This design was run with a modified .lib file in place of the original IHP SG13G2 PDK's. Gate delays, capacitances and power were changed (see the excerpt below), so these are not the results of the original IHP SG13G2. The PDK's .lef, .gds and wire RC files are unchanged.

## src/rtl/regfile_mp_if.sv

```systemverilog
// Register file bus: read ports, PC value, two writeback ports, busy lock and
// the error pulses. Decode/writeback drive it through the master modport; the
// register file sits on the slave modport.
interface regfile_mp_if #(
  parameter int unsigned DATA_W = 32,
  parameter int unsigned ADDR_W = 4,
  parameter int unsigned NUM_RD = 3
);

  logic [NUM_RD*ADDR_W-1:0] rd_addr;
  logic [NUM_RD*DATA_W-1:0] rd_data;
  logic [NUM_RD-1:0]        rd_busy;
  logic [DATA_W-1:0]        pc;
  logic                     wa_en;
  logic [ADDR_W-1:0]        wa_addr;
  logic [DATA_W-1:0]        wa_data;
  logic                     wb_en;
  logic [ADDR_W-1:0]        wb_addr;
  logic [DATA_W-1:0]        wb_data;
  logic                     lock_en;
  logic [ADDR_W-1:0]        lock_addr;
  logic                     wr_conflict;
  logic                     pc_wr_err;

  modport master (
    output rd_addr, pc, wa_en, wa_addr, wa_data, wb_en, wb_addr, wb_data, lock_en, lock_addr,
    input  rd_data, rd_busy, wr_conflict, pc_wr_err
  );

  modport slave (
    input  rd_addr, pc, wa_en, wa_addr, wa_data, wb_en, wb_addr, wb_data, lock_en, lock_addr,
    output rd_data, rd_busy, wr_conflict, pc_wr_err
  );

endinterface

```

## src/rtl/regfile_mp.sv

```systemverilog
// Multi-port register file: NUM_RD registered read ports, two write ports
// (A = ALU, B = load, B wins on same address), PC aliased at PC_ADDR and a
// per-register busy scoreboard.
// Optional feature: define REGFILE_BYPASS_EN for same-cycle write-to-read
// forwarding of data and busy; without it reads see pre-write state.
module regfile_mp #(
  parameter int unsigned DATA_W  = 32,
  parameter int unsigned ADDR_W  = 4,
  parameter int unsigned NUM_RD  = 3,
  parameter int unsigned PC_ADDR = 15
) (
  input logic         clk_i,
  input logic         reset_n_i,
  regfile_mp_if.slave bus
);

  localparam int unsigned NUM_REGS = 2 ** ADDR_W;
  localparam logic [ADDR_W-1:0] PcAddr = ADDR_W'(PC_ADDR);

  logic [DATA_W-1:0]        r_regs [NUM_REGS];
  logic [DATA_W-1:0]        w_regs_d [NUM_REGS];
  logic [NUM_REGS-1:0]      r_busy;
  logic [NUM_REGS-1:0]      w_busy_d;
  logic [NUM_RD*DATA_W-1:0] r_rd_data;
  logic [NUM_RD-1:0]        r_rd_busy;
  logic [DATA_W-1:0]        w_rd_data [NUM_RD];
  logic [NUM_RD-1:0]        w_rd_busy;
  logic                     r_wr_conflict;
  logic                     r_pc_wr_err;
  logic                     w_we_a;
  logic                     w_we_b;
  logic                     w_conflict;
  logic                     w_pc_err;

  // Reset contents: reg0 = 0, reg1 = MSB set, others hold their own index.
  function automatic logic [DATA_W-1:0] f_reset_val(int unsigned idx);
    logic [DATA_W-1:0] v;
    if (idx == 0 || idx == PC_ADDR) begin
      v = '0;
    end else if (idx == 1) begin
      v = {1'b1, {(DATA_W-1){1'b0}}};
    end else begin
      v = DATA_W'(idx);
    end
    return v;
  endfunction

  // Writes to the PC alias never reach storage.
  assign w_we_a     = bus.wa_en && (bus.wa_addr != PcAddr);
  assign w_we_b     = bus.wb_en && (bus.wb_addr != PcAddr);
  assign w_conflict = bus.wa_en && bus.wb_en && (bus.wa_addr == bus.wb_addr);
  assign w_pc_err   = (bus.wa_en && (bus.wa_addr == PcAddr)) ||
                      (bus.wb_en && (bus.wb_addr == PcAddr));

  // Next-state storage and scoreboard: B after A so B wins, lock after clear so lock wins.
  always_comb begin
    w_regs_d = r_regs;
    w_busy_d = r_busy;
    if (w_we_a) begin
      w_regs_d[bus.wa_addr] = bus.wa_data;
    end
    if (w_we_b) begin
      w_regs_d[bus.wb_addr] = bus.wb_data;
    end
    if (bus.wa_en) begin
      w_busy_d[bus.wa_addr] = 1'b0;
    end
    if (bus.wb_en) begin
      w_busy_d[bus.wb_addr] = 1'b0;
    end
    if (bus.lock_en && (bus.lock_addr != PcAddr)) begin
      w_busy_d[bus.lock_addr] = 1'b1;
    end
  end

  for (genvar k = 0; k < NUM_RD; k++) begin : g_rd
    logic [ADDR_W-1:0] w_addr;
    assign w_addr = bus.rd_addr[k*ADDR_W +: ADDR_W];

    // Per-port read mux: storage, optional forwarding, PC alias has final say.
    always_comb begin
      w_rd_data[k] = r_regs[w_addr];
      w_rd_busy[k] = r_busy[w_addr];
`ifdef REGFILE_BYPASS_EN
      if (w_we_a && (bus.wa_addr == w_addr)) begin
        w_rd_data[k] = bus.wa_data;
        w_rd_busy[k] = 1'b0;
      end
      if (w_we_b && (bus.wb_addr == w_addr)) begin
        w_rd_data[k] = bus.wb_data;
        w_rd_busy[k] = 1'b0;
      end
`else
`endif
      if (w_addr == PcAddr) begin
        w_rd_data[k] = bus.pc;
        w_rd_busy[k] = 1'b0;
      end
    end
  end

  // State and registered outputs; reset overrides any write or lock in the same cycle.
  always_ff @(posedge clk_i) begin
    if (!reset_n_i) begin
      for (int unsigned i = 0; i < NUM_REGS; i++) begin
        r_regs[i] <= f_reset_val(i);
      end
      r_busy        <= '0;
      r_rd_data     <= '0;
      r_rd_busy     <= '0;
      r_wr_conflict <= 1'b0;
      r_pc_wr_err   <= 1'b0;
    end else begin
      r_regs <= w_regs_d;
      r_busy <= w_busy_d;
      for (int unsigned k = 0; k < NUM_RD; k++) begin
        r_rd_data[k*DATA_W +: DATA_W] <= w_rd_data[k];
      end
      r_rd_busy     <= w_rd_busy;
      r_wr_conflict <= w_conflict;
      r_pc_wr_err   <= w_pc_err;
    end
  end

  assign bus.rd_data     = r_rd_data;
  assign bus.rd_busy     = r_rd_busy;
  assign bus.wr_conflict = r_wr_conflict;
  assign bus.pc_wr_err   = r_pc_wr_err;

endmodule

```

## src/flat_wrapper.sv

```systemverilog
// flat-port wrapper written by rule: the top's interface ports become plain ports
module regfile_mp_flat 
#(
  parameter int unsigned DATA_W  = 32,
  parameter int unsigned ADDR_W  = 4,
  parameter int unsigned NUM_RD  = 3,
  parameter int unsigned PC_ADDR = 15
)
  (clk_i, reset_n_i, bus_rd_addr, bus_pc, bus_wa_en, bus_wa_addr, bus_wa_data, bus_wb_en, bus_wb_addr, bus_wb_data, bus_lock_en, bus_lock_addr, bus_rd_data, bus_rd_busy, bus_wr_conflict, bus_pc_wr_err);
  regfile_mp_if #(.DATA_W(DATA_W), .ADDR_W(ADDR_W), .NUM_RD(NUM_RD)) bus_i ();
  input logic clk_i;
  input logic reset_n_i;
  input wire logic [$bits(bus_i.rd_addr)-1:0] bus_rd_addr;
  input wire logic [$bits(bus_i.pc)-1:0] bus_pc;
  input wire logic [$bits(bus_i.wa_en)-1:0] bus_wa_en;
  input wire logic [$bits(bus_i.wa_addr)-1:0] bus_wa_addr;
  input wire logic [$bits(bus_i.wa_data)-1:0] bus_wa_data;
  input wire logic [$bits(bus_i.wb_en)-1:0] bus_wb_en;
  input wire logic [$bits(bus_i.wb_addr)-1:0] bus_wb_addr;
  input wire logic [$bits(bus_i.wb_data)-1:0] bus_wb_data;
  input wire logic [$bits(bus_i.lock_en)-1:0] bus_lock_en;
  input wire logic [$bits(bus_i.lock_addr)-1:0] bus_lock_addr;
  output wire logic [$bits(bus_i.rd_data)-1:0] bus_rd_data;
  output wire logic [$bits(bus_i.rd_busy)-1:0] bus_rd_busy;
  output wire logic [$bits(bus_i.wr_conflict)-1:0] bus_wr_conflict;
  output wire logic [$bits(bus_i.pc_wr_err)-1:0] bus_pc_wr_err;
  assign bus_i.rd_addr = bus_rd_addr;
  assign bus_i.pc = bus_pc;
  assign bus_i.wa_en = bus_wa_en;
  assign bus_i.wa_addr = bus_wa_addr;
  assign bus_i.wa_data = bus_wa_data;
  assign bus_i.wb_en = bus_wb_en;
  assign bus_i.wb_addr = bus_wb_addr;
  assign bus_i.wb_data = bus_wb_data;
  assign bus_i.lock_en = bus_lock_en;
  assign bus_i.lock_addr = bus_lock_addr;
  assign bus_rd_data = bus_i.rd_data;
  assign bus_rd_busy = bus_i.rd_busy;
  assign bus_wr_conflict = bus_i.wr_conflict;
  assign bus_pc_wr_err = bus_i.pc_wr_err;
  regfile_mp #(.DATA_W(DATA_W), .ADDR_W(ADDR_W), .NUM_RD(NUM_RD), .PC_ADDR(PC_ADDR)) u_core (.clk_i(clk_i), .reset_n_i(reset_n_i), .bus(bus_i));
endmodule
```

## config.mk

```make
export PLATFORM = ihp-sg13g2
export DESIGN_NAME = regfile_mp_flat
export DESIGN_NICKNAME = d
export VERILOG_FILES = /design/src/rtl/regfile_mp_if.sv /design/src/rtl/regfile_mp.sv /design/src/flat_wrapper.sv
export SDC_FILE = /design/constraint.sdc
export NUM_CORES = 2
export LEC_CHECK = 0
export BUFFER_PORTS_ARGS = -buffer_cell sg13g2_buf_2
export CAP_MARGIN = 20
export CORE_MARGIN = 24
export CORE_UTILIZATION = 30
export DETAILED_ROUTE_END_ITERATION = 10
export GPL_ROUTABILITY_DRIVEN = 0
export LIB_FILES = /design/modified/sg13g2_stdcell_typ_1p20V_25C.lib
export MAX_ROUTING_LAYER = Metal4
export PLACE_DENSITY_LB_ADDON = 0.15
export REMOVE_ABC_BUFFERS = 1
export SETUP_SLACK_MARGIN = 0.1
export SLEW_MARGIN = 20
export SYNTH_ARGS = -nofsm -noshare
export SYNTH_HDL_FRONTEND = slang
export SYNTH_SLANG_ARGS = --single-unit
```

## constraint.sdc

```tcl
create_clock -name clk_i -period 1 [get_ports clk_i]
set_input_delay 0 -clock clk_i [delete_from_list [all_inputs] [get_ports clk_i]]
set_output_delay 0 -clock clk_i [all_outputs]
set_load 0.02 [all_outputs]
```

## ihp-sg13g2_excerpts/config.mk

```make
# Some lines of ihp-sg13g2/config.mk
# The design's config.mk overrides what is set with ?=.
export DONT_USE_CELLS += \
sg13g2_lgcp_1 \
sg13g2_sighold \
sg13g2_slgcp_1 \
sg13g2_dfrbp_2
export CORE_MARGIN ?= 17.5
export PLACE_DENSITY ?= 0.65
export MIN_ROUTING_LAYER    ?= Metal2
export MAX_ROUTING_LAYER    ?= Metal5
```

## ihp-sg13g2_excerpts/tech.lef

```lef
# Some lines of ihp-sg13g2/lef/sg13g2_tech.lef
LAYER Metal2
  TYPE ROUTING ;
  DIRECTION VERTICAL ;
  PITCH 0.48 ;
  WIDTH 0.20 ;
END Metal2
LAYER Metal3
  TYPE ROUTING ;
  DIRECTION HORIZONTAL ;
  PITCH 0.42 ;
  WIDTH 0.20 ;
END Metal3
LAYER Metal4
  TYPE ROUTING ;
  DIRECTION VERTICAL ;
  PITCH 0.48 ;
  WIDTH 0.20 ;
END Metal4
LAYER Metal5
  TYPE ROUTING ;
  DIRECTION HORIZONTAL ;
  PITCH 0.42 ;
  WIDTH 0.20 ;
END Metal5
# Some lines of ihp-sg13g2/lef/sg13g2_stdcell.lef
SITE CoreSite
  CLASS CORE ;
  SIZE 0.48 BY 3.78 ;
END CoreSite
```

## ihp-sg13g2_excerpts/setRC.tcl

```tcl
# Some lines of ihp-sg13g2/setRC.tcl
# kohm/um and pF/um, for estimates until the routed wires are extracted.
set_layer_rc -layer Metal2 -resistance 2.53519E-03 -capacitance 1.69121E-04
set_layer_rc -layer Metal3 -resistance 1.54329E-03 -capacitance 1.82832E-04
set_layer_rc -layer Metal4 -resistance 6.31424E-04 -capacitance 1.66454E-04
set_layer_rc -layer Metal5 -resistance 6.84051E-04 -capacitance 8.57431E-05
set_wire_rc -signal -resistance 2.07259E-03 -capacitance 1.73072E-04
set_wire_rc -clock -resistance 2.48603E-03 -capacitance 1.44812E-04
```

## ihp-sg13g2_excerpts/modified/cells.lib

```liberty
/* modified .lib (not the original values) */
/* Excerpt of the modified library that the flow read. It holds, for a selection of cell families,
   the type with the most instances after synthesis. Some cells of the worst setup path after layout
   are included. Some of that path's arcs have their delay table, with only the index points near
   the path's slews and loads. Of an arc's conditions, only those that set its delay on the path are
   kept. Further tables are examples, with their first few index points only. Everything else is
   left out. */
/* /design/modified/sg13g2_stdcell_typ_1p20V_25C.lib (modified) */
library (sg13g2_stdcell_typ_1p20V_25C) {
  delay_model : table_lookup;
  capacitive_load_unit (1,pf);
  leakage_power_unit : "1pW";
  time_unit : "1ns";
  voltage_unit : "1V";
  nom_voltage : 1.2;
  power_lut_template (POWER_7x7ds1) {
    variable_1 : input_transition_time;
    variable_2 : total_output_net_capacitance;
  }
  lu_table_template (TIMING_DELAY_7x7ds1) {
    variable_1 : input_net_transition;
    variable_2 : total_output_net_capacitance;
  }
  power_lut_template (passive_POWER_7x1ds1) {
    variable_1 : input_transition_time;
  }
  cell (sg13g2_a21oi_1) {
    area : 9.072;
    cell_leakage_power : 149.965;
    pin (Y) {
      direction : "output";
      function : "!((A1*A2)+B1)";
      timing () {
        related_pin : "B1";
        timing_sense : negative_unate;
        timing_type : combinational;
        when : "(A1 * !A2)";
        cell_fall (TIMING_DELAY_7x7ds1) {
          index_1 ("0.0186, 0.0966");
          index_2 ("0.001, 0.0234, 0.039");
          values ( \
            "0.025155, 0.084019, 0.12326", \
            "0.0497748, 0.136191, 0.178859" \
          );
        }
      }
    }
    pin (A1) {
      direction : "input";
      capacitance : 0.00322489;
      rise_capacitance : 0.00319493;
      fall_capacitance : 0.00325485;
    }
    pin (A2) {
      direction : "input";
      capacitance : 0.00326295;
      rise_capacitance : 0.00331253;
      fall_capacitance : 0.00321338;
    }
    pin (B1) {
      direction : "input";
      capacitance : 0.00307977;
      rise_capacitance : 0.00315522;
      fall_capacitance : 0.00300434;
    }
  }
  cell (sg13g2_and2_1) {
    area : 9.072;
    cell_leakage_power : 174.765;
    pin (X) {
      direction : "output";
      function : "(A*B)";
      timing () {
        related_pin : "A";
        timing_sense : positive_unate;
        timing_type : combinational;
        cell_rise (TIMING_DELAY_7x7ds1) {
          index_1 ("0.0186, 0.0966, 0.174");
          index_2 ("0.001, 0.0234");
          values ( \
            "0.0570158, 0.116171", \
            "0.084699, 0.144691", \
            "0.102865, 0.163568" \
          );
        }
      }
    }
    pin (A) {
      direction : "input";
      capacitance : 0.00264426;
      rise_capacitance : 0.00264614;
      fall_capacitance : 0.00264237;
    }
    pin (B) {
      direction : "input";
      capacitance : 0.00263756;
      rise_capacitance : 0.00269308;
      fall_capacitance : 0.00258205;
    }
  }
  cell (sg13g2_buf_1) {
    area : 7.2576;
    cell_leakage_power : 75.0156;
    pin (X) {
      direction : "output";
      function : "A";
    }
    pin (A) {
      direction : "input";
      capacitance : 0.00215022;
      rise_capacitance : 0.00217809;
      fall_capacitance : 0.00212235;
    }
  }
  cell (sg13g2_buf_2) {
    area : 9.072;
    pin (X) {
      direction : "output";
      function : "A";
      timing () {
        related_pin : "A";
        timing_sense : positive_unate;
        timing_type : combinational;
        cell_rise (TIMING_DELAY_7x7ds1) {
          index_1 ("0.0186, 0.0966, 0.174, 0.3294, 0.6408");
          index_2 ("0.001, 0.0468, 0.078");
          values ( \
            "0.0504615, 0.113582, 0.15297", \
            "0.0841576, 0.148251, 0.187596", \
            "0.10596, 0.171386, 0.210792", \
            "0.137513, 0.206745, 0.245509", \
            "0.180843, 0.258974, 0.297331" \
          );
        }
      }
    }
    pin (A) {
      direction : "input";
      capacitance : 0.0024883;
      rise_capacitance : 0.00252985;
      fall_capacitance : 0.00244674;
    }
  }
  cell (sg13g2_dfrbpq_1) {
    area : 48.9888;
    cell_leakage_power : 398.202;
    pin (Q) {
      direction : "output";
      function : "IQ";
      timing () {
        related_pin : "CLK";
        timing_sense : non_unate;
        timing_type : rising_edge;
        cell_rise (TIMING_DELAY_7x7ds1) {
          index_1 ("0.0186, 0.0966");
          index_2 ("0.001, 0.0234");
          values ( \
            "0.173506, 0.245927", \
            "0.21521, 0.288269" \
          );
        }
      }
    }
    pin (CLK) {
      direction : "input";
      capacitance : 0.00324053;
      rise_capacitance : 0.00347414;
      fall_capacitance : 0.00296797;
      internal_power () {
        rise_power (passive_POWER_7x1ds1) {
          index_1 ("0.0186, 0.0966");
          values ( \
            "0.00972118, 0.00938124" \
          );
        }
      }
    }
    pin (D) {
      direction : "input";
      capacitance : 0.00166096;
      rise_capacitance : 0.00164915;
      fall_capacitance : 0.00167277;
    }
    pin (RESET_B) {
      direction : "input";
      capacitance : 0.00595139;
      rise_capacitance : 0.00596301;
      fall_capacitance : 0.0059417;
    }
    ff (IQ,IQN) {
      clear : "RESET_B'";
      clocked_on : "CLK";
      next_state : "D";
    }
  }
  cell (sg13g2_inv_1) {
    area : 5.4432;
    cell_leakage_power : 52.2927;
    pin (Y) {
      direction : "output";
      function : "!(A)";
      timing () {
        related_pin : "A";
        timing_sense : negative_unate;
        timing_type : combinational;
        cell_rise (TIMING_DELAY_7x7ds1) {
          index_1 ("0.0186, 0.0966, 0.174");
          index_2 ("0.001, 0.0234");
          values ( \
            "0.0230325, 0.0950845", \
            "0.0446134, 0.142664", \
            "0.0553944, 0.180354" \
          );
        }
      }
    }
    pin (A) {
      direction : "input";
      capacitance : 0.00329757;
      rise_capacitance : 0.00335708;
      fall_capacitance : 0.00323807;
    }
  }
  cell (sg13g2_mux2_1) {
    area : 18.144;
    cell_leakage_power : 174.901;
    pin (X) {
      direction : "output";
      function : "(!S*A0)+(S*A1)";
      timing () {
        related_pin : "A0";
        timing_sense : positive_unate;
        timing_type : combinational;
        cell_rise (TIMING_DELAY_7x7ds1) {
          index_1 ("0.0186, 0.0966, 0.174");
          index_2 ("0.001, 0.0234");
          values ( \
            "0.0536561, 0.101618", \
            "0.0777754, 0.125964", \
            "0.0941884, 0.142983" \
          );
        }
      }
      internal_power () {
        related_pin : "S";
        rise_power (POWER_7x7ds1) {
          index_1 ("0.0186, 0.0966, 0.174");
          index_2 ("0.001, 0.0234");
          values ( \
            "0.008986, 0.0093628", \
            "0.00889558, 0.00925326", \
            "0.00886469, 0.00915228" \
          );
        }
      }
    }
    pin (A0) {
      direction : "input";
      capacitance : 0.00297519;
      rise_capacitance : 0.00302062;
      fall_capacitance : 0.00292975;
    }
    pin (A1) {
      direction : "input";
      capacitance : 0.00308653;
      rise_capacitance : 0.00313178;
      fall_capacitance : 0.00304128;
    }
    pin (S) {
      direction : "input";
      capacitance : 0.00540383;
      rise_capacitance : 0.00545335;
      fall_capacitance : 0.00535431;
    }
  }
  cell (sg13g2_nand2b_1) {
    area : 9.072;
    cell_leakage_power : 114.47;
    pin (Y) {
      direction : "output";
      function : "!(!A_N*B)";
      timing () {
        related_pin : "A_N";
        timing_sense : positive_unate;
        timing_type : combinational;
        cell_rise (TIMING_DELAY_7x7ds1) {
          index_1 ("0.0186, 0.0966");
          index_2 ("0.001, 0.0234");
          values ( \
            "0.0609452, 0.137549", \
            "0.0999661, 0.177237" \
          );
        }
      }
    }
    pin (A_N) {
      direction : "input";
      capacitance : 0.00262335;
      rise_capacitance : 0.00265836;
      fall_capacitance : 0.00258834;
    }
    pin (B) {
      direction : "input";
      capacitance : 0.00353968;
      rise_capacitance : 0.00367814;
      fall_capacitance : 0.00340124;
    }
  }
  cell (sg13g2_nor2_1) {
    area : 7.2576;
    cell_leakage_power : 107.801;
    pin (Y) {
      direction : "output";
      function : "!(A+B)";
    }
    pin (A) {
      direction : "input";
      capacitance : 0.00380085;
      rise_capacitance : 0.00376523;
      fall_capacitance : 0.00383647;
    }
    pin (B) {
      direction : "input";
      capacitance : 0.00364882;
      rise_capacitance : 0.00374096;
      fall_capacitance : 0.00355668;
    }
  }
  cell (sg13g2_nor4_2) {
    area : 21.7728;
    pin (Y) {
      direction : "output";
      function : "!(A+B+C+D)";
      timing () {
        related_pin : "B";
        timing_sense : negative_unate;
        timing_type : combinational;
        cell_rise (TIMING_DELAY_7x7ds1) {
          index_1 ("0.0186, 0.0966");
          index_2 ("0.001, 0.0468");
          values ( \
            "0.112786, 0.404082", \
            "0.139678, 0.432382" \
          );
        }
      }
    }
    pin (A) {
      direction : "input";
      capacitance : 0.0071986;
      rise_capacitance : 0.00711544;
      fall_capacitance : 0.00728175;
    }
    pin (B) {
      direction : "input";
      capacitance : 0.00714645;
      rise_capacitance : 0.00712476;
      fall_capacitance : 0.00716813;
    }
    pin (C) {
      direction : "input";
      capacitance : 0.00709007;
      rise_capacitance : 0.00712519;
      fall_capacitance : 0.00705496;
    }
    pin (D) {
      direction : "input";
      capacitance : 0.00691746;
      rise_capacitance : 0.00714835;
      fall_capacitance : 0.00668658;
    }
  }
  cell (sg13g2_o21ai_1) {
    area : 9.072;
    cell_leakage_power : 149.435;
    pin (Y) {
      direction : "output";
      function : "!((A1+A2)*B1)";
      timing () {
        related_pin : "A1";
        timing_sense : negative_unate;
        timing_type : combinational;
        cell_fall (TIMING_DELAY_7x7ds1) {
          index_1 ("0.0186, 0.0966");
          index_2 ("0.001, 0.0234");
          values ( \
            "0.0523673, 0.159764", \
            "0.0827298, 0.199507" \
          );
        }
      }
      internal_power () {
        related_pin : "B1";
        rise_power (POWER_7x7ds1) {
          index_1 ("0.0186, 0.0966, 0.174");
          index_2 ("0.001, 0.0234, 0.039");
          values ( \
            "0.001519, 0.00197964, 0.0019728", \
            "0.00138144, 0.00176794, 0.00180289", \
            "0.00151444, 0.00163819, 0.00176049" \
          );
        }
      }
    }
    pin (A1) {
      direction : "input";
      capacitance : 0.00323669;
      rise_capacitance : 0.00332561;
      fall_capacitance : 0.00314776;
    }
    pin (A2) {
      direction : "input";
      capacitance : 0.00320698;
      rise_capacitance : 0.00338644;
      fall_capacitance : 0.00302751;
    }
    pin (B1) {
      direction : "input";
      capacitance : 0.00308124;
      rise_capacitance : 0.00316764;
      fall_capacitance : 0.00299485;
    }
  }
  cell (sg13g2_or2_1) {
    area : 9.072;
    cell_leakage_power : 88.4691;
    pin (X) {
      direction : "output";
      function : "(A+B)";
      timing () {
        related_pin : "A";
        timing_sense : positive_unate;
        timing_type : combinational;
        cell_rise (TIMING_DELAY_7x7ds1) {
          index_1 ("0.0186, 0.0966, 0.174");
          index_2 ("0.001, 0.0234, 0.039");
          values ( \
            "0.0496027, 0.10766, 0.145881", \
            "0.0823068, 0.140825, 0.179092", \
            "0.103397, 0.16268, 0.200912" \
          );
        }
      }
    }
    pin (A) {
      direction : "input";
      capacitance : 0.00234531;
      rise_capacitance : 0.00233634;
      fall_capacitance : 0.00235428;
    }
    pin (B) {
      direction : "input";
      capacitance : 0.00218226;
      rise_capacitance : 0.00223151;
      fall_capacitance : 0.00213301;
    }
  }
  cell (sg13g2_tiehi) {
    area : 7.2576;
    cell_leakage_power : 76.6473;
    pin (L_HI) {
      direction : "output";
      function : "1";
    }
  }
  cell (sg13g2_xor2_1) {
    area : 14.5152;
    cell_leakage_power : 181.121;
    pin (X) {
      direction : "output";
      function : "(A^B)";
      timing () {
        related_pin : "A";
        timing_sense : non_unate;
        timing_type : combinational;
        cell_rise (TIMING_DELAY_7x7ds1) {
          index_1 ("0.0186, 0.0966, 0.174");
          index_2 ("0.001, 0.0234, 0.039");
          values ( \
            "0.038172, 0.123934, 0.182671", \
            "0.0567707, 0.145449, 0.204378", \
            "0.0681525, 0.16356, 0.222982" \
          );
        }
      }
    }
    pin (A) {
      direction : "input";
      capacitance : 0.00568782;
      rise_capacitance : 0.00575551;
      fall_capacitance : 0.00562011;
    }
    pin (B) {
      direction : "input";
      capacitance : 0.00508425;
      rise_capacitance : 0.0051646;
      fall_capacitance : 0.00500391;
    }
  }
}
```

The following results are with the modified .lib, not the original.
Cells and area after synthesis, for the excerpt's cell types
{"cell_type": "buf_1", "count": 711, "area_um2": 5160.2}
{"cell_type": "nor2_1", "count": 641, "area_um2": 4652.1}
{"cell_type": "mux2_1", "count": 608, "area_um2": 11031.6}
{"cell_type": "dfrbpq_1", "count": 597, "area_um2": 29246.3}
{"cell_type": "o21ai_1", "count": 591, "area_um2": 5361.6}
{"cell_type": "nand2b_1", "count": 366, "area_um2": 3320.4}
{"cell_type": "a21oi_1", "count": 99, "area_um2": 898.1}
{"cell_type": "buf_2", "count": 92, "area_um2": 834.6}
{"cell_type": "and2_1", "count": 36, "area_um2": 326.6}
{"cell_type": "inv_1", "count": 10, "area_um2": 54.4}
{"cell_type": "or2_1", "count": 6, "area_um2": 54.4}
{"cell_type": "xor2_1", "count": 3, "area_um2": 43.5}
{"cell_type": "nor4_2", "count": 2, "area_um2": 43.5}
{"cell_type": "tiehi", "count": 1, "area_um2": 7.3}
{"cell_type": "other types (23)", "count": 1081, "area_um2": 21981.9}
{"cell_type": "total", "count": 4844, "area_um2": 83016.5}

Slew, load and delay along the final worst setup path
Extracted parasitics: loads include the wires, and delays are computed at the effective capacitance, not at the whole load.
{"block": "layout_path_start", "path_type": "register to register", "launch_clk_at_ns": 0.3133}
{"cell_type": "dfrbpq_1", "arc": "CLK->Q", "edges": "rise->rise", "wire_delay_in_ns": 0.0000, "input_transition_ns": 0.0250, "load_cap_pF": 0.0101, "arc_delay_ns": 0.2064, "t_out_ns": 0.5196}
{"cell_type": "buf_2", "arc": "A->X", "edges": "rise->rise", "wire_delay_in_ns": 0.0001, "input_transition_ns": 0.0560, "load_cap_pF": 0.0231, "arc_delay_ns": 0.0971, "t_out_ns": 0.6168}
{"cell_type": "o21ai_1", "arc": "A1->Y", "edges": "rise->fall", "wire_delay_in_ns": 0.0004, "input_transition_ns": 0.0518, "load_cap_pF": 0.0049, "arc_delay_ns": 0.0846, "t_out_ns": 0.7018}
{"cell_type": "o21ai_1", "arc": "A1->Y", "edges": "fall->rise", "wire_delay_in_ns": 0.0000, "input_transition_ns": 0.0659, "load_cap_pF": 0.0038, "arc_delay_ns": 0.1172, "t_out_ns": 0.8190}
{"cell_type": "a21oi_1", "arc": "B1->Y", "edges": "rise->fall", "wire_delay_in_ns": 0.0000, "input_transition_ns": 0.0871, "load_cap_pF": 0.0082, "arc_delay_ns": 0.0734, "t_out_ns": 0.8924}
{"cell_type": "nor4_2", "arc": "B->Y", "edges": "fall->rise", "wire_delay_in_ns": 0.0000, "input_transition_ns": 0.0922, "load_cap_pF": 0.0288, "arc_delay_ns": 0.3154, "t_out_ns": 1.2078}
{"cell_type": "buf_2", "arc": "A->X", "edges": "rise->rise", "wire_delay_in_ns": 0.0012, "input_transition_ns": 0.3096, "load_cap_pF": 0.0061, "arc_delay_ns": 0.1411, "t_out_ns": 1.3501}
{"block": "layout_capture", "t_arrival_ns": 1.3501, "required_ns": 1.1891, "slack_ns": -0.1610}

The following results are with the modified .lib, not the original.
==> impl_metrics.csv <==
group,metric,value,unit
outcome,outcome,"finished, violations left",
outcome,violations,"max-fanout violations, negative setup slack",
timing,tightest_slew,0.334,ns
drt,first_iter_violations,2067,
synthesis,synth_ff_type,"dfrbpq_1",
timing,period_share,1.16,
timing,fin_hold_ws,0.127,ns
floorplan,tap-cell-count,0,
clocking,cts_tree,"built",
power_and_ir_drop,ir_drop,0.0147,V
setup_path,cpMaxStageDelayCell,"nor4_2",
setup_path,path_cells,"buf_2, o21ai_1, o21ai_1, a21oi_1, nor4_2, buf_2",
timing,fin_worst_skew,0.0182,ns
synthesis,netlist_area,83000,µm²
setup_path,critPathMaxFanout,3,
drt,drc,0,
timing,setup_violations,3,
timing,setup_ws,-0.161,ns
power_and_ir_drop,switching_share,0.230,
synthesis,yosysWarnings,1,
floorplan,chipWidth,574,µm
timing,fin_tns_setup,-0.321,ns
place,place_hpwl,225,mm
clocking,root_buffer,"buf_16",
setup_path,worstPathRequired,1.19,ns
floorplan,start_util,0.303,
power_and_ir_drop,internal-power,0.0468,W
finish,fin_util,0.376,
global_route,grt_overflow,0,
global_route,grt_pass1_wl,382,mm
clocking,clock_latency,0.33,ns
timing,drv_fanout,1,
timing,fmax,861,MHz
drt,dr_wl_metal3,142,mm
floorplan,dieArea,330000,µm²
setup_path,worst-setup-path-type,"register to register",
floorplan,fp.coreArea,274000,µm²
clocking,cts-htree-levels,4,
power_and_ir_drop,p_seq_frac,0.492,
drt,via_per_inst,6.26,
synthesis,yosysUniqueCellTypes,37,
clocking,path_clk_slew,0.03,ns
finish,nets,6274,
finish,drive_gt1_frac,0.243,
drt,wirelength,283,mm
drt,dr_wl_metal4,7.72,mm
drt,vias,38600,
drt,drt_first_pass_iters,5,
drt,routedWlPerCell,46.0,µm
power_and_ir_drop,p_switching,0.0140,W
global_route,grt_pass1_vias,40100,
synthesis,syn_inst,4844,
setup_path,cp_slowest_stage_delay,0.32,ns
timing,fin_crit,1.16,ns
timing,finalMaxSlewViolations,0,
floorplan,ios,226,
setup_path,crit_path_end_kind,"register",
finish,layout_common_cells,"613 x nor2_1, 608 x mux2_1, 597 x tiehi",
global_route,antenna_found_initial,5,
setup_path,worst_ep_arrival_time,1.35,ns
worst_hold_path,hp-class,"input port to register",
global_route,grt_usage,0.149,
synthesis,synth-seq-cells,597,
power_and_ir_drop,p_leak,14300,nW
clocking,numCtsBuffers,92,
setup_path,start_kind,"register",
flow_run,cap_violations,0,
power_and_ir_drop,pwr-share-comb,0.153,
drt,wl_metal2,134,mm
timing,rsz0062_at_grt,"true",
global_route,grt_max_degree,17,
synthesis,yosysSeqAreaShare,0.352,
floorplan,die_height,574,µm
drt,final_antenna_net_count,0,
finish,syn_to_final_growth,24.2,%
power_and_ir_drop,p_per_area,589,nW/µm²
timing,max-slew-margin-rel,0.867,
clocking,clock_path_buffers,3,
power_and_ir_drop,clockPowerShare,0.355,
finish,final_common_cell,"nor2_1",
floorplan,row_count,138,
clocking,cts.sink_count,597,
place,portBuffers,225,
synthesis,syn_area_per_cell,17.1,µm²
timing,finalHoldViolCount,0,
[power by group through the flow]
stage	sequential [W]	combinational, W	clock, W
finish	0.0299	0.00931	0.0216
global route	0.0299	0.00991	0.0227
CTS	0.0298	0.00916	0.0217
detailed placement	0.0300	0.00876	0
global placement	0.0300	0.00875	0
floorplan	0.0299	0.00415	0
[per-layer routing]
layer | GRT usage | up-vias | share of wire
Metal3 | 0.200 | 874 | 0.50
Metal4 | 0.00246 | 0 | 0.027
Metal2 | 0.232 | 18400 | 0.47
Metal5 | - | - | 0
Metal1 | - | 19300 | -
[timing repair]
| item | in CTS | in global routing |
|---|---|---|
| pin swaps | 69 | 90 |
| gates resized for setup | 165 | 180 |
| endpoints found under the hold margin | 368 | 0 |
| setup endpoints to repair | 51 | 84 |
| setup buffers | 55 | 52 |
| hold buffers | 113 | 0 |
[sequential cells by signal, indices dropped and copies added, names as in the netlist]
register,flops
u_core.bus.rd_data,96
u_core.r_regs,480
u_core.r_busy,16
u_core.bus.wr_conflict,1
u_core.bus.pc_wr_err,1
u_core.bus.rd_busy,3
[critical path, delay by kind of cell, from the launching register on]
kind	cells	cell delay [ns]
and+or+nand+nor	1	0.32
DFF	1	0.21
buffers and inverters	2	0.24
AOI/OAI and AO/OA	3	0.27
[worst paths after layout]
path	slack, ns	endpoint	depth (start not counted)	startpoint
worst min-delay path	0.13	u_core.bus.rd_data[44]$_SDFF_PN0_	5	reset_n_i
worst max-delay path	-0.16	u_core.bus.rd_data[54]$_SDFF_PN0_	6	u_core.r_regs[150]$_SDFF_PN0_
worst max register to register	-0.16	u_core.bus.rd_data[54]$_SDFF_PN0_	6	u_core.r_regs[150]$_SDFF_PN0_
worst min register to register	0.36	u_core.r_busy[15]$_SDFF_PN0_	1	u_core.r_busy[15]$_SDFF_PN0_
[per-stage QoR]
step / instance area (µm²) / instances / power, W / worst slack, ns
2_1_floorplan: 76800 / 4394 / 0.0341 / -3.34
3_3_place_gp: 94800 / 5833 / 0.0388 / -0.524
3_5_place_dp: 94800 / 5835 / 0.0388 / -0.477
4_1_cts: 102000 / 6101 / 0.0607 / -0.179
5_1_grt: 103000 / 6155 / 0.0625 / -0.247
6_report: 103000 / 6155 / 0.0608 / -0.161
[final cells by class]
cell class	instances	area, µm²
inverter	16	102
sequential	597	29600
fill	17300	171000
antenna	2	10.9
tie	597	4330
timing repair buffer	1661	20900
clock buffer	98	4420
multi-input combinational	3184	43700
[synth_stat cells, types with 44 or more instances]
cell,count,share of area
mux4_1,323,0.15
o21ai_1,591,0.065
mux2_1,608,0.13
nand2b_1,366,0.040
buf_4,129,0.023
nor2_1,641,0.056
dfrbpq_1,597,0.35
nor3_1,199,0.022
buf_1,711,0.062
a21oi_1,99,0.011
nand2b_2,54,0.0094
nor2b_1,44,0.0048
nand2_1,89,0.0078
buf_8,114,0.032
buf_2,92,0.010
[kinds of logic after synthesis]
family / share of synthesized area
flip-flops: 0.352
AO/OA/AOI/OAI: 0.0818
XOR/XNOR: 0.000699
other: 0.0000874
multiplexers: 0.281
AND/OR/NAND/NOR: 0.156
buffers and inverters: 0.128
Note: power is estimated with default switching activity, not from simulation.
